==> src/rtl/nx1_mgarb_pkg.sv <==
// Shared definitions for the mem-side buffer port arbiter.
// Instruction bit positions, FSM state codes and port limits.
package nx1_mgarb_pkg;

  localparam int INSTR_RD     = 0;
  localparam int INSTR_NODATA = 2;
  localparam int NPORT_MAX    = 8;
  localparam int GW           = 3;

  typedef enum logic [1:0] {
    ST_IDLE,
    ST_ISSUE,
    ST_WDATA,
    ST_RDATA
  } state_t;

endpackage

==> src/rtl/nx1_mgarb_rrsel.sv <==
// Round-robin winner select with optional absolute priority for port 0.
// Scans upward from the port after the last grant, wrapping at NPORT.
module nx1_mgarb_rrsel
  import nx1_mgarb_pkg::*;
#(
  parameter int NPORT = 6,
  parameter bit PRIO0 = 1'b0
) (
  input  logic [NPORT-1:0] i_req,
  input  logic [GW-1:0]    i_last,
  output logic [GW-1:0]    o_win,
  output logic             o_vld
);

  logic [NPORT_MAX-1:0] w_req8;
  logic [GW:0]          w_idx;

  assign w_req8 = NPORT_MAX'(i_req);

  // Descending scan: the last hit written is the nearest one after i_last.
  always_comb begin
    o_win = '0;
    o_vld = 1'b0;
    w_idx = '0;
    if (PRIO0 && i_req[0]) begin
      o_win = '0;
      o_vld = 1'b1;
    end else begin
      for (int k = NPORT; k >= 1; k--) begin
        w_idx = {1'b0, i_last} + (GW+1)'(k);
        if (w_idx >= (GW+1)'(NPORT))
          w_idx = w_idx - (GW+1)'(NPORT);
        if (w_req8[w_idx[GW-1:0]]) begin
          o_win = w_idx[GW-1:0];
          o_vld = 1'b1;
        end
      end
    end
  end

endmodule

==> src/rtl/nx1_mgarb.sv <==
// Shares one cellular-RAM controller port among NPORT buffer ports.
// Grant is held from command issue until the last data beat.
module nx1_mgarb
  import nx1_mgarb_pkg::*;
#(
  parameter int NPORT = 6,
  parameter bit PRIO0 = 1'b0
) (
  input  logic                mem_clk,
  input  logic                mem_rst_n,
  input  logic [NPORT-1:0]    m_cmd_req,
  input  logic [3*NPORT-1:0]  m_cmd_instr,
  input  logic [6*NPORT-1:0]  m_cmd_bl,
  input  logic [30*NPORT-1:0] m_cmd_byte_addr,
  output logic [NPORT-1:0]    m_cmd_ack,
  input  logic [4*NPORT-1:0]  m_wr_mask,
  input  logic [32*NPORT-1:0] m_wr_data,
  output logic [NPORT-1:0]    m_wr_ack,
  output logic [NPORT-1:0]    m_rd_req,
  output logic [31:0]         m_rd_data,
  output logic                s_cmd_req,
  output logic [2:0]          s_cmd_instr,
  output logic [5:0]          s_cmd_bl,
  output logic [29:0]         s_cmd_byte_addr,
  input  logic                s_cmd_ack,
  output logic [3:0]          s_wr_mask,
  output logic [31:0]         s_wr_data,
  input  logic                s_wr_ack,
  input  logic                s_rd_req,
  input  logic [31:0]         s_rd_data,
  output logic                busy,
  output logic [2:0]          grant,
  output logic                stray_err
);

  state_t        r_state;
  logic [5:0]    r_cnt;
  logic [GW-1:0] r_grant;
  logic          r_cmd_req;
  logic [2:0]    r_instr;
  logic [5:0]    r_bl;
  logic [29:0]   r_addr;
  logic          r_stray;

  logic [GW-1:0] w_win;
  logic          w_vld;
  logic [2:0]    w_sel_instr;
  logic [5:0]    w_sel_bl;
  logic [29:0]   w_sel_addr;
  logic          w_in_issue;
  logic          w_in_wdata;
  logic          w_in_rdata;
  logic          w_stray;

  nx1_mgarb_rrsel #(
    .NPORT (NPORT),
    .PRIO0 (PRIO0)
  ) u_rrsel (
    .i_req  (m_cmd_req),
    .i_last (r_grant),
    .o_win  (w_win),
    .o_vld  (w_vld)
  );

  assign w_in_issue = (r_state == ST_ISSUE);
  assign w_in_wdata = (r_state == ST_WDATA);
  assign w_in_rdata = (r_state == ST_RDATA);
  assign w_stray    = (s_wr_ack && !w_in_wdata) ||
                      (s_rd_req && !w_in_rdata);

  always_comb begin
    w_sel_instr = '0;
    w_sel_bl    = '0;
    w_sel_addr  = '0;
    for (int i = 0; i < NPORT; i++) begin
      if (GW'(i) == w_win) begin
        w_sel_instr = m_cmd_instr[3*i +: 3];
        w_sel_bl    = m_cmd_bl[6*i +: 6];
        w_sel_addr  = m_cmd_byte_addr[30*i +: 30];
      end
    end
  end

  always_comb begin
    m_cmd_ack = '0;
    m_wr_ack  = '0;
    m_rd_req  = '0;
    s_wr_mask = '0;
    s_wr_data = '0;
    for (int i = 0; i < NPORT; i++) begin
      if (GW'(i) == r_grant) begin
        m_cmd_ack[i] = w_in_issue && s_cmd_ack;
        m_wr_ack[i]  = w_in_wdata && s_wr_ack;
        m_rd_req[i]  = w_in_rdata && s_rd_req;
        s_wr_mask    = m_wr_mask[4*i +: 4];
        s_wr_data    = m_wr_data[32*i +: 32];
      end
    end
  end

  always_ff @(posedge mem_clk or negedge mem_rst_n) begin
    if (!mem_rst_n) begin
      r_state   <= ST_IDLE;
      r_cnt     <= '0;
      r_grant   <= GW'(NPORT-1);
      r_cmd_req <= 1'b0;
      r_instr   <= '0;
      r_bl      <= '0;
      r_addr    <= '0;
      r_stray   <= 1'b0;
    end else begin
      if (w_stray)
        r_stray <= 1'b1;
      unique case (r_state)
        ST_IDLE: begin
          if (w_vld) begin
            r_instr   <= w_sel_instr;
            r_bl      <= w_sel_bl;
            r_addr    <= w_sel_addr;
            r_grant   <= w_win;
            r_cmd_req <= 1'b1;
            r_state   <= ST_ISSUE;
          end
        end
        ST_ISSUE: begin
          if (s_cmd_ack) begin
            r_cmd_req <= 1'b0;
            r_cnt     <= r_bl;
            if (r_instr[INSTR_NODATA])
              r_state <= ST_IDLE;
            else if (r_instr[INSTR_RD])
              r_state <= ST_RDATA;
            else
              r_state <= ST_WDATA;
          end
        end
        ST_WDATA: begin
          if (s_wr_ack) begin
            if (r_cnt == '0)
              r_state <= ST_IDLE;
            else
              r_cnt <= r_cnt - 6'd1;
          end
        end
        ST_RDATA: begin
          if (s_rd_req) begin
            if (r_cnt == '0)
              r_state <= ST_IDLE;
            else
              r_cnt <= r_cnt - 6'd1;
          end
        end
        default: r_state <= ST_IDLE;
      endcase
    end
  end

  assign s_cmd_req       = r_cmd_req;
  assign s_cmd_instr     = r_instr;
  assign s_cmd_bl        = r_bl;
  assign s_cmd_byte_addr = r_addr;
  assign m_rd_data       = s_rd_data;
  assign busy            = (r_state != ST_IDLE);
  assign grant           = r_grant;
  assign stray_err       = r_stray;

endmodule

==> config.mk <==
export PLATFORM = asap7
export DESIGN_NAME = nx1_mgarb
export DESIGN_NICKNAME = d
export VERILOG_FILES = /design/src/rtl/nx1_mgarb_pkg.sv /design/src/rtl/nx1_mgarb_rrsel.sv /design/src/rtl/nx1_mgarb.sv
export SDC_FILE = /design/constraint.sdc
export NUM_CORES = 1
export LEC_CHECK = 0
export BUFFER_PORTS_ARGS = -buffer_cell BUFx2_ASAP7_75t_R
export CORE_AREA = 0.8 0.8 20.4 20.6
export CORNER = WC
export DETAILED_ROUTE_END_ITERATION = 6
export DIE_AREA = 0 0 21.2 21.4
export HOLD_SLACK_MARGIN = 15.0
export PLACE_DENSITY = 0.67
export SKIP_CTS_REPAIR_TIMING = 1
export SYNTH_ARGS = -nofsm -noshare
export SYNTH_HDL_FRONTEND = slang
export SYNTH_SLANG_ARGS = --single-unit
==> constraint.sdc <==
# times in ps, capacitances in fF
create_clock -name mem_clk -period 954 [get_ports mem_clk]
set_input_delay 95.4 -clock mem_clk [delete_from_list [all_inputs] [get_ports mem_clk]]
set_output_delay 95.4 -clock mem_clk [all_outputs]
set_load 2 [all_outputs]
# == After elaboration in Yosys (flattened, before gate mapping) ==
# Cells that the tools add are included.
# totals
regBits,52
inputBits,493
out_inout_bits,131
word_cells,163
# classes
addsub,13
order_cmp,12
eq_ne,17
n_mux,94
n_reduce_logical,19
# op_table
op,n
32-bit 2-to-1 mux,6
30-bit 2-to-1 mux,6
6-bit 2-to-1 mux,10
3-bit 2-to-1 mux,18
1-bit 2-to-1 mux,33
"4-bit by 3-bit greater-or-equal comparator with 1-bit output, second input constant",6
"3-bit by 4-bit less-than comparator with 1-bit output, second input constant",6
4-bit 2-to-1 mux,6
1-bit binary-select mux with 3-bit select,6
6-bit case mux with 3 select lines,1
"3-bit subtractor, second input constant",6
"3-bit by 3-bit adder with 4-bit output, second input constant",3
"2-bit by 3-bit == test with 1-bit output, first input constant",4
"3-bit == test, first input constant",4
2-bit 2-to-1 mux,6
"3-bit by 2-bit adder with 4-bit output, second input constant",2
2-bit case mux with 4 select lines,1
4-bit AND reduction,2
"1-bit by 3-bit == test with 1-bit output, first input constant",2
3-bit zero test,2
6-bit zero test,1
"2-bit != test, second input constant",3
"6-bit by 1-bit subtractor with 6-bit output, second input constant",1
1-bit logical AND,5
other kinds (12),15

# == Depth between registers and ports, before layout ==
# Gate-level depths: netlist of run 1.
# depth
depth_word,18
mapped_depth,13
depth_no_buf,9

# == Hierarchy ==
# From an unflattened synthesis of run 1, not the netlist that was laid out.
# unflattened
cells_unflattened,733
hier_area_um2,91.635
# modules_own_cells
mod,n_inst,cells_each,area_per_inst_um2,seq_area_each_um2
nx1_mgarb,1,648,82.056,19.712
nx1_mgarb_rrsel,1,85,9.579,0.000

# == Worst setup path before layout of run 1 ==
# No wires, ideal clock.
# synth_path
kind,reg2reg
startpoint,reg r_grant[2] (netlist: grant[2])
endpoint,reg r_bl[1] (netlist: s_cmd_bl[1])
setup_time_ps,34.0
arrival_time_ps,651.7
required_time_ps,920.0
setup_slack_ps,268.3
stages_incl_launch_ff,12
n_path_buf,3
period_less_slack_ps,685.7
path_cell_list,DFFASRHQNx1 BUFx2 AND2x2 AO222x2 OA211x2 AO221x1 OR3x1 AOI21x1 BUFx2 BUFx3 AO222x2 OA21x2
# synth_between
elab_chain_len,18
word_cells_on_any_way,61
cone_classes,add/sub: 12; order compare: 6; eq/ne: 5; mux: 36; reduce/logical: 2
# synth_lines
element,line_no,source
start: declaration,nx1_mgarb.sv:38,logic [GW-1:0] r_grant;
start signal: assignment,nx1_mgarb.sv:105,r_grant <= GW'(NPORT-1);
start signal: assignment,nx1_mgarb.sv:120,r_grant <= w_win;
3-bit by 3-bit adder with 4-bit output,nx1_mgarb_rrsel.sv:30,"w_idx = {1'b0, i_last} + (GW+1)'(k);"
4-bit by 3-bit greater-or-equal comparator with 1-bit output or 3-bit subtractor (tied branches),"nx1_mgarb_rrsel.sv:31, nx1_mgarb_rrsel.sv:32",
3-bit 2-to-1 mux,nx1_mgarb_rrsel.sv:31,if (w_idx >= (GW+1)'(NPORT))
1-bit binary-select mux with 3-bit select,nx1_mgarb_rrsel.sv:33,if (w_req8[w_idx[GW-1:0]]) begin
1-bit 2-to-1 mux (not written as such),nx1_mgarb_rrsel.sv:33,
3-bit 2-to-1 mux (6 in series),nx1_mgarb_rrsel.sv:33,
3-bit zero test,nx1_mgarb.sv:76,if (GW'(i) == w_win) begin
6-bit 2-to-1 mux (6 in series),nx1_mgarb.sv:76,
end signal: assignment,nx1_mgarb.sv:118,r_bl <= w_sel_bl;
end: declaration,nx1_mgarb.sv:41,logic [5:0] r_bl;
# Several ways; a longest one is shown, not always the timed one. The select of a mux whose other input is x is not followed.
# A chain may end at the register's enable or synchronous reset.

# == Worst setup path after layout of run 1 ==
# layout_path
startpoint,reg r_grant[0] (netlist: grant[0])
endpoint,reg r_addr[11] (netlist: s_cmd_byte_addr[11])
# layout_between
elab_chain_len,18
word_cells_on_any_way,61
cone_classes,add/sub: 12; order compare: 6; eq/ne: 5; mux: 36; reduce/logical: 2
# layout_lines
element,line_no,source
3-bit by 3-bit adder with 4-bit output,nx1_mgarb_rrsel.sv:30,
4-bit by 3-bit greater-or-equal comparator with 1-bit output or 3-bit subtractor (tied branches),"nx1_mgarb_rrsel.sv:31, nx1_mgarb_rrsel.sv:32",
3-bit 2-to-1 mux,nx1_mgarb_rrsel.sv:31,
1-bit binary-select mux with 3-bit select,nx1_mgarb_rrsel.sv:33,
1-bit 2-to-1 mux (not written as such),nx1_mgarb_rrsel.sv:33,
3-bit 2-to-1 mux (6 in series),nx1_mgarb_rrsel.sv:33,
3-bit zero test,nx1_mgarb.sv:76,
30-bit 2-to-1 mux (6 in series),nx1_mgarb.sv:76,
end signal: assignment,nx1_mgarb.sv:119,r_addr <= w_sel_addr;
end: declaration,nx1_mgarb.sv:42,logic [29:0] r_addr;
# Several ways; a longest one is shown, not always the timed one. The select of a mux whose other input is x is not followed.

==> results by group, run 1 <==
Die
  • Die X: 21.2 µm
  • Initial Utilization: 0.275
  • Core Box Area: 385 µm²
  • I/O pin total: 624
  • Die height: ~21 µm
  • Die ar.: 454 µm²
  • Site Rows: 73

Clock tree
  • TritonCTS clock tree: built
  • Clock insertion delay at the later pin of the skew report: 90 ps
  • H-tree levels: 2
  • Sink Count: 52
  • Total CTS buffers: 5
  • CTS clk-pin slew, worst paths: 47 ps
  • Root Driver: BUFx4
  • Max clock buf depth: 2

Detailed routing
  • Via count: 12900
  • Final wirelength: 5150 µm
  • DR pass1 iterations: 5
  • DRC: 0
  • WL M4: 956 µm
  • Detailed-routing wirelength on M2: 1670 µm
  • Via-to-Cell Ratio: 8.33
  • DR iter-0 viols: 587
  • Wire per inst: 3.32 µm
  • Post-route ant nets: 0
  • WL M3: 2060 µm

Finish
  • Fin nets: 1897
  • Synth-to-layout area growth: 37.3%
  • Ant. Diodes: 0
  • Multi-input gate area: 73.2 µm²
  • Final Util: 0.378
  • Fill cells: 1970
  • Seq. cell area: 19.7 µm²
  • Fin area: 146 µm²
  • Share of cells above drive strength 1: 0.568
  • Commonest non-fill, non-tap cells in the layout: BUFx2 (573), AO221x1 (108), AND2x2 (82), AND4x1 (80)
  • Commonest non-fill, non-tap cell in the layout: BUFx2
  • Non-filler cells, final: 1551

STA
  • Slew Viols, Final: 0
  • Fin. Hold Viols: 0
  • Period utilisation layout: 0.942
  • RSZ-0062 raised after global routing: no
  • Final Critical Period: 899 ps
  • Final hold slack: 38.4 ps
  • Post-Route Setup TNS: 0 ps
  • Slew headroom: 0.197
  • Worst Tran Pin Value: 257 ps
  • Setup violators final: 0
  • Fin Clk Skew: 7.33 ps
  • F_max: 1110 MHz

Worst setup path
  • Max FO, Critical Path: 39
  • Largest delay contributor family on the critical path: compound AO/OA/AOI/OAI gates
  • WP data arrival: a little under 1000 ps
  • CP Cell Sequence: BUFx3, AND2x2, AO21x1, AO222x2, OA211x2, AO221x2, AND2x2, NOR3x1, BUFx2, AO221x1, OA21x2
  • WP buf/inv: 2
  • Worst path max stage delay: approximately 130 ps
  • Crit path top cell by count: AND2x2
  • Startpoint Class: flip-flop
  • Crit path required time: roughly 1000 ps
  • Slowest library cell on the worst path: DFFASRHQNx1
  • CP Class: reg2reg
  • Critical Path Sink Type: flip-flop

Run status
  • Run status: finished clean

Placed design
  • Post-DP HPWL: 4200 µm
  • Post-Place Cells: 1542
  • RePlAce Congestion: approximately 0.66
  • Placed instance area: 145 µm²
  • IO buf count: 559

Global routing
  • Vias in the first global route: 12000
  • Largest net degree at the start of global routing: 58
  • Gr usage total: 0.130
  • Total congestion overflow: 0
  • Wire length of the first global-routing pass: 7240 µm

Logic synthesis
  • Seq cells post-synth: 52
  • Sequential cell area fraction in the yosys report: 0.186
  • Mapped Cells: 903
  • Ys Warns: 1
  • Post-Syn Area: 106 µm²
  • Synth Area per Inst: 0.117 µm²
  • Count of distinct cell types in the synthesized netlist: 39

Power and ir drop
  • Pwr Density: 6130 nW/µm²
  • Worst vdd ir: around 2.8 mV
  • Leak: roughly 1500 nW

Job
  • Max cap viols: 0

Min path
  • HP Class: in2async
==> Yosys cell counts, drive strengths merged <==
master     instances  area [µm²]
OAI22              4       0.583
DFFASRHQN         52        19.7
AND4              81        8.28
OR4                2       0.204
INV               58        2.55
NOR3               2       0.321
XOR2               2       0.321
NAND2             49        4.40
AOI22              4       0.583
AO222             40        7.00
BUF              139        10.6
OR2                7       0.612
AO211              4       0.933
AND2              82        7.17
TIEHI              1      0.0437
OR5                1       0.117
OA33               1       0.146
OR3               49        4.29
NAND3              1       0.292
AO32              38        4.43
AO221            109        15.9
AOI21              4       0.467
AND3              56        4.90
OA22               1       0.146
NOR2              13        1.14
AO31               2       0.467
OA211             11        1.28
OA222              1       0.175
AO21              28        2.45
OA21              49        5.00
OA31               1       0.219
OAI21             10        1.17
AOI221             1       0.204
==> cell families (layout without fill, tap and decap cells) <==
family | Yosys count | after routing | synth area share
other | 1 | 52 | 0.000412
DFF | 52 | 52 | 0.186
xor gates and xnor gates | 2 | 2 | 0.00302
buffers and inverters | 197 | 648 | 0.124
and+or+nand+nor | 343 | 343 | 0.299
AOI/OAI and AO/OA | 308 | 308 | 0.388
==> state kept, by name (all words and copies together), names as in the netlist <==
signal,flops
s_cmd_req,1
s_cmd_instr,3
stray_err,1
r_state,2
s_cmd_bl,6
grant,3
s_cmd_byte_addr,30
r_cnt,6
==> power by group <==
group | switching (W) | leakage, nW | internal, W | total (W)
clock network | 0.0000170 | 13.4 | 0.0000118 | 0.0000288
registers | 0.0000251 | 131 | 0.0000876 | 0.000113
logic | 0.000391 | 1390 | 0.000359 | 0.000752
total | 0.000433 | 1530 | 0.000458 | 0.000893
==> cell type report <==
cell class	instances	area share
clock buffers	8	0.00571
repair buffers	582	0.294
multi-input cells	653	0.503
inverters	58	0.0177
tie cells	52	0.0156
well taps	146	0.0292
flip-flops and latches	52	0.135
==> path summary, 6_finish.rpt <==
kind | slack, ps | depth (start not counted) | endpoint | start
setup reg to reg | 55 | 11 | s_cmd_byte_addr[11]$_DFFE_PN0P_ | grant[0]$_DFFE_PN1P_
min in group mem_clk | 58 | 3 | stray_err$_DFFE_PN0P_ | s_rd_req
hold reg to reg | 86 | 1 | s_cmd_req$_DFFE_PN0P_ | s_cmd_req$_DFFE_PN0P_
max in group asynchronous | 732 | 3 | s_cmd_byte_addr[16]$_DFFE_PN0P_ | mem_rst_n
setup / recovery | 55 | 11 | s_cmd_byte_addr[11]$_DFFE_PN0P_ | grant[0]$_DFFE_PN1P_
hold / removal | 38 | 2 | s_cmd_byte_addr[8]$_DFFE_PN0P_ | mem_rst_n
==> worst reg2reg max path: cells and delay by family (launching register included) <==
family                 cells  stage delay (ps)
AOI/OAI and AO/OA          6              409
and+or+nand+nor            3              146
DFF                        1              130
buffers and inverters      2              185
==> layer usage <==
layer,up-vias,track usage,part of all wire
M1,4493,-,-
M2,6430,0.283,0.32
M3,1549,0.223,0.40
M4,404,0.0743,0.19
M5,34,0.0616,0.085
M6,4,0.00634,0.0047
M7,-,0,0
==> stage by stage <==
step	setup WS (ps)	power, W
floorplan	268	0.000728
global placement	87.6	0.000860
detailed placement	79.0	0.000861
CTS	70.7	0.000890
global route	40.8	0.000929
finish	55.2	0.000893
Power figures use the tool's default switching activity.
==> run 2, diff against run 1 <==
Settings changed: GPL_TIMING_DRIVEN from default to 0, REMOVE_ABC_BUFFERS from default to 1.
==> run 2 against run 1 <==
Count of clock-buffer cells in the layout is 2 lower. Die area stayed put. Final area up 6.4%. Register-to-register slack got worse by 39 ps. Core utilization rose by 2.4 points. Critical path type unchanged. Flip-flop and latch count unchanged. Total power up 11%. Non-clock buffer count up 45. Clock power increased by 5%.
==> results by group, run 2 (synthesis results as in run 1) <==
Placed design
  • Post-DP HPWL: 3950 µm
  • IO buf count: 559
  • Placed instance area: 151 µm²
  • Post-Place Cells: 1571
  • RePlAce Congestion: 0.648
  • Setup WS pre-CTS: -190 ps

Min path
  • HP Class: in2async

Worst setup path
  • WP data arrival: between 1000 and 1500 ps
  • Startpoint Class: flip-flop
  • Reg2reg end: s_cmd_bl[4]$_DFFE_PN0P_
  • CP Class: reg2reg
  • Critical path launch point: grant[0]$_DFFE_PN1P_
  • Cells on worst reg2reg path: 17
  • Critical Path Sink Type: flip-flop
  • Flop-to-flop setup slack: 16 ps
  • Max FO, Critical Path: 23
  • Reg2reg start: grant[0]$_DFFE_PN1P_
  • Crit path required time: between 1000 and 1500 ps

STA
  • RSZ-0062 raised after global routing: no
  • Worst Tran Pin Value: around 250 ps
  • Setup violators final: 0
  • Fin. Hold Viols: 0
  • Period utilisation layout: 0.983
  • Slew Viols, Final: 0
  • Slack of the critical path: 16.5 ps
  • F_max: approximately 1100 MHz
  • Final Critical Period: 938 ps
  • Slew headroom: 0.213
  • Fin Clk Skew: 6.12 ps

Die
  • Site Rows: 73
  • Die X: 21.2 µm
  • Initial Utilization: 0.275
  • Die ar.: 454 µm²
  • I/O pin total: 624
  • Die height: 21.4 µm
  • Core Box Area: 385 µm²

Power and ir drop
  • Clock power share: 0.030
  • Leak: 1770 nW
  • Int Pwr: 0.000527 W
  • Pwr Density: 6410 nW/µm²
  • Net Sw Power: about 0.00047 W
  • Worst vdd ir: 2.12 mV
  • Sw frac: 0.469
  • Comb pwr share: 0.857
  • Power, Total: 0.000994 W
  • Reg power frac: 0.113

Finish
  • Final Util: 0.402
  • Synth-to-layout area growth: 46.1%
  • Share of cells above drive strength 1: 0.584
  • Fin nets: 1946
  • Fin area: 155 µm²
  • Ant. Diodes: 0
  • Commonest non-fill, non-tap cell in the layout: BUFx2
  • Multi-input gate area: about 74 µm²
  • Fill cells: 1980
  • Seq. cell area: 19.7 µm²
  • Max FFs per register: 30
  • Non-filler cells, final: 1600
  • Commonest non-fill, non-tap cells in the layout: BUFx2 (570), AO221x1 (109), AND2x2 (80), AND4x1 (80), INVx1 (56)

Detailed routing
  • DRC: 0
  • Via count: 13200
  • DR pass1 iterations: 4
  • Post-route ant nets: 0
  • Via-to-Cell Ratio: 8.26
  • DR iter-0 viols: 474
  • Final wirelength: 5120 µm
  • Wire per inst: 3.20 µm

Global routing
  • Largest net degree at the start of global routing: 44
  • Wire length of the first global-routing pass: about 7000 µm
  • Vias in the first global route: 12100
  • Gr usage total: 0.124
  • Total congestion overflow: 0

Run status
  • Run status: finished clean

Clock tree
  • Max clock buf depth: 2
  • TritonCTS clock tree: built
  • H-tree levels: 2
  • Clock insertion delay at the later pin of the skew report: 90 ps
  • Sink Count: between 50 and 60
  • Total CTS buffers: 5
  • Root Driver: BUFx4
  • CTS clk-pin slew, worst paths: between 40 and 50 ps

Job
  • Max cap viols: 0
run 2: changes by cell type in the layout (fill, tap and decap cells not counted), moves of 2 or more:
cell / before / now
AND2x2: 82 / 80
AND2x4: 0 / 2
BUFx12: 0 / 2
BUFx12f: 0 / 5
BUFx16f: 0 / 3
BUFx2: 573 / 570
BUFx3: 8 / 4
BUFx4f: 0 / 2
BUFx6f: 2 / 41
run 2: power groups by stage:
| stage | Combinational, W | Sequential [W] | Clock [W] |
|---|---|---|---|
| floorplan | 0.000547 | 0.000123 | 0 |
| global placement | 0.000738 | 0.000131 | 0 |
| detailed placement | 0.000803 | 0.000115 | 0 |
| CTS | 0.000805 | 0.000114 | 0.0000309 |
| global route | 0.000885 | 0.000114 | 0.0000327 |
| finish | 0.000852 | 0.000112 | 0.0000301 |
run 2: critical path: stages (launching register included):
cell         delay [ps]
DFFASRHQNx1         122
BUFx6f               43
BUFx6f               31
BUFx6f               35
BUFx6f               35
AND2x4               49
AND2x6               61
AO222x2              81
OA211x2              70
AO221x2              73
BUFx12f              40
NAND2x2              27
AOI21x1              25
BUFx6f               38
BUFx6f               36
BUFx6f               38
AO222x2              71
OA21x2               38
run 2: how the worst max path moves through the flow:
stage | end | slack [ps]
after floorplan | s_cmd_bl[0]$_DFFE_PN0P_ | -854
after global placement | s_cmd_byte_addr[19]$_DFFE_PN0P_ | -1480
after detailed placement | s_cmd_byte_addr[29]$_DFFE_PN0P_ | -190
after CTS | s_cmd_byte_addr[29]$_DFFE_PN0P_ | -195
after global routing | s_cmd_bl[1]$_DFFE_PN0P_ | 1
final | s_cmd_bl[4]$_DFFE_PN0P_ | 16
run 2: per-layer routing:
layer	track usage	up-vias	wire length, µm
M1	-	4600	-
M2	0.255	6687	1670
M3	0.222	1467	2110
M4	0.0656	412	831
M5	0.0580	38	414
M6	0.0239	4	91
M7	0	-	0
run 2: cell type report:
type,count,area share
inverter,58,0.0184
clock buffer,6,0.00461
tie,52,0.0147
tap,146,0.0275
multi-input combinational,657,0.478
clock inverter,2,0.00103
sequential,52,0.127
timing repair buffer,627,0.328
run 2: per-stage QoR:
step / setup TNS [ps] / hold slack [ps]
floorplan: -52537 / 52.6
global placement: -98744 / 83.3
detailed placement: -6579 / 83.8
CTS: -6802 / -10.9
global route: 0 / 34.4
finish: 0 / 41.4
==> run 3, diff against run 2 <==
Settings changed: ABC_AREA from default to 1, CORE_AREA 0.8 0.8 20.4 20.6 to 0.8 0.8 20.8 21, DIE_AREA 0 0 21.2 21.4 to 0 0 21.6 21.8, PLACE_DENSITY 0.67 to 0.68.
==> run 3 against run 2 <==
Final cell count rose by 8.1%. Final area increased by 7.8%. Core utilization grew 1.6 points. First-iteration DRC count is 20% lower. Via count fell by 8.8%. Critical path type unchanged.
==> results by group, run 3 <==
Job
  • Max cap viols: 0

Placed design
  • Post-Place Cells: between 1500 and 2000
  • Placed instance area: 165 µm²
  • Post-DP HPWL: between 4000 and 5000 µm
  • RePlAce Congestion: 0.659
  • IO buf count: between 500 and 600

Logic synthesis
  • Adder-cell share of the synthesized area: 0
  • Synth Flop Type: DFFASRHQNx1
  • Post-synth top area cell: DFFASRHQNx1
  • Xor/xnor cell area share of the yosys netlist: 0
  • Seq cells post-synth: 52
  • Top cells by area, synth: DFFASRHQNx1 (17%), NAND3x1 (15%), NOR2x1 (11%), NAND2x1 (10%), AO221x1 (8.8%)
  • Main combinational cell family by area after synthesis: simple AND/OR/NAND/NOR gates
  • Simple-Gate Fraction of Synth Area: 0.404
  • Post-synthesis compound-gate area fraction: 0.297
  • Count of distinct cell types in the synthesized netlist: 35
  • Most common cell in the synthesized netlist: NOR2x1
  • Ys async rst share: 1.00
  • Post-Syn Area: between 100 and 150 µm²
  • Mapped Cells: ~1000
  • Most common library cells after synthesis: NOR2x1 (151), NAND2x1 (135), INVx1 (125), NAND3x1 (112), BUFx2 (80)
  • Synth Area per Inst: 0.117 µm²
  • Sequential cell area fraction in the yosys report: 0.168
  • Top-area cell type share of the netlist area: 0.168
  • Ys Warns: 1

Finish
  • Synth-to-layout area growth: 42.5%
  • Ant. Diodes: 0
  • Commonest non-fill, non-tap cells in the layout: BUFx2 (575), NOR2x1 (151), NAND2x1 (135), INVx1 (124), NAND3x1 (112)
  • Commonest non-fill, non-tap cell in the layout: BUFx2
  • Share of cells above drive strength 1: 0.429
  • Fin nets: 2074
  • Fin area: between 150 and 200 µm²
  • Non-filler cells, final: 1730
  • Max FFs per register: 30

Worst setup path
  • Crit path required time: about 1000 ps
  • Startpoint Class: flip-flop
  • CP Cell Sequence: BUFx6f, NOR2x2, AND2x6, INVx4, NAND2x2, NOR2x1, INVx2, OAI21x1, INVx1, NAND2x1, OAI21x1, AOI21x1, NOR2x2, BUFx12f, BUFx12f, BUFx10, BUFx12f, BUFx12f, NAND3x1, NAND2x1, NOR2x1, AOI21x1
  • Worst path max stage delay: 113 ps
  • WP buf/inv: 9
  • Max FO, Critical Path: 36
  • Largest delay contributor family on the critical path: buffers and inverters
  • WP data arrival: 966 ps
  • Critical Path Sink Type: flip-flop
  • Slowest library cell on the worst path: DFFASRHQNx1
  • CP Class: reg2reg
  • Crit path top cell by count: BUFx12f
  • Flop-to-flop setup slack: 53 ps

Die
  • Die ar.: 471 µm²
  • Die height: 21.8 µm
  • Die X: 21.6 µm
  • Core Box Area: 399 µm²
  • Site Rows: 74
  • Initial Utilization: 0.294
  • I/O pin total: 624

Clock tree
  • Sink Count: 52
  • Total CTS buffers: 5
  • H-tree levels: 2
  • Max clock buf depth: 2
  • CTS clk-pin slew, worst paths: between 40 and 50 ps
  • TritonCTS clock tree: built
  • Clock insertion delay at the later pin of the skew report: between 90 and 100 ps
  • Root Driver: BUFx4

STA
  • Slew headroom: 0.201
  • Period utilisation layout: 0.945
  • Fin Clk Skew: 7.36 ps
  • Fin. Hold Viols: 0
  • Final Critical Period: 901 ps
  • Worst Tran Pin Value: around 260 ps
  • F_max: 1110 MHz
  • Post-Route Setup TNS: 0 ps
  • RSZ-0062 raised after global routing: no
  • Slew Viols, Final: 0
  • Setup violators final: 0

Detailed routing
  • Wire per inst: 2.70 µm
  • DR iter-0 viols: 380
  • Via count: 12100
  • WL M3: slightly above 2000 µm
  • DRC: 0
  • DR pass1 iterations: 6
  • Final wirelength: 4670 µm
  • Detailed-routing wirelength on M2: 1380 µm
  • Post-route ant nets: 0
  • Via-to-Cell Ratio: 6.97
  • WL M4: 786 µm

Run status
  • Run status: finished clean

Global routing
  • Largest net degree at the start of global routing: 38
  • Total congestion overflow: 0
  • Vias in the first global route: 11900
  • Gr usage total: 0.114
  • Wire length of the first global-routing pass: 6660 µm

Min path
  • HP Class: in2reg
run 3: changes by cell type after synthesis, moves of 38 or more:
cell / change
AND2x2: -70
NOR2x1: +138
AND4x1: -80
OR3x1: -44
BUFx2: -47
AND3x1: -49
AOI21x1: +50
AO222x2: -40
INVx1: +68
NAND3x1: +112
OAI21x1: +59
OA21x2: -40
NAND2x1: +88
AO221x1: -38
run 3: cell type report:
cell class,count,area (µm²)
flip-flops and latches,52,19.7
clock buffers,5,0.510
well taps,148,4.32
tie cells,52,2.27
clock inverters,3,0.467
fillers,1999,232
inverters,133,6.11
repair buffers,626,51.5
multi-input cells,711,82.3
run 3: per-layer routing:
metal  vias up  global-route usage
M5          32              0.0547
M7           -                   0
M2        6052               0.207
M6           4              0.0162
M1        4521                   -
M4         329              0.0706
M3        1112               0.221
run 3: kinds of logic after synthesis:
| logic type | Yosys count |
|---|---|
| AO/OA/AOI/OAI | 273 |
| buffers and inverters | 239 |
| flip-flops | 52 |
| other | 1 |
| AND/OR/NAND/NOR | 438 |
run 3: worst paths after layout:
path	from	to	cells past startpoint
setup / recovery	grant[0]$_DFFE_PN1P_	s_cmd_bl[3]$_DFFE_PN0P_	22
setup reg to reg	grant[0]$_DFFE_PN1P_	s_cmd_bl[3]$_DFFE_PN0P_	22
hold reg to reg	r_cnt[4]$_DFFE_PN0P_	r_cnt[4]$_DFFE_PN0P_	1
hold / removal	m_cmd_instr[10]	s_cmd_instr[1]$_DFFE_PN0P_	3
max in group asynchronous	mem_rst_n	grant[2]$_DFFE_PN1P_	4
min in group asynchronous	mem_rst_n	s_cmd_byte_addr[28]$_DFFE_PN0P_	3
run 3: stage by stage:
step	utilization	hold WS [ps]	setup slack, ps
2_1_floorplan	-	52.6	-744
3_3_place_gp	0.389	87.3	-1223
3_5_place_dp	0.413	89.3	-51.7
4_1_cts	0.415	-17.7	-58.7
5_1_grt	0.419	26.1	4.86
6_report	0.419	31.0	52.9
run 3: tightest hold or removal path: stages:
cell	delay, ps
BUFx2	24
AOI221x1	18
AOI21x1	16
Power of run 3 is left out: the tool's default activity adds up to more than one toggle a clock period on the data nets, which glitch-free logic cannot reach.
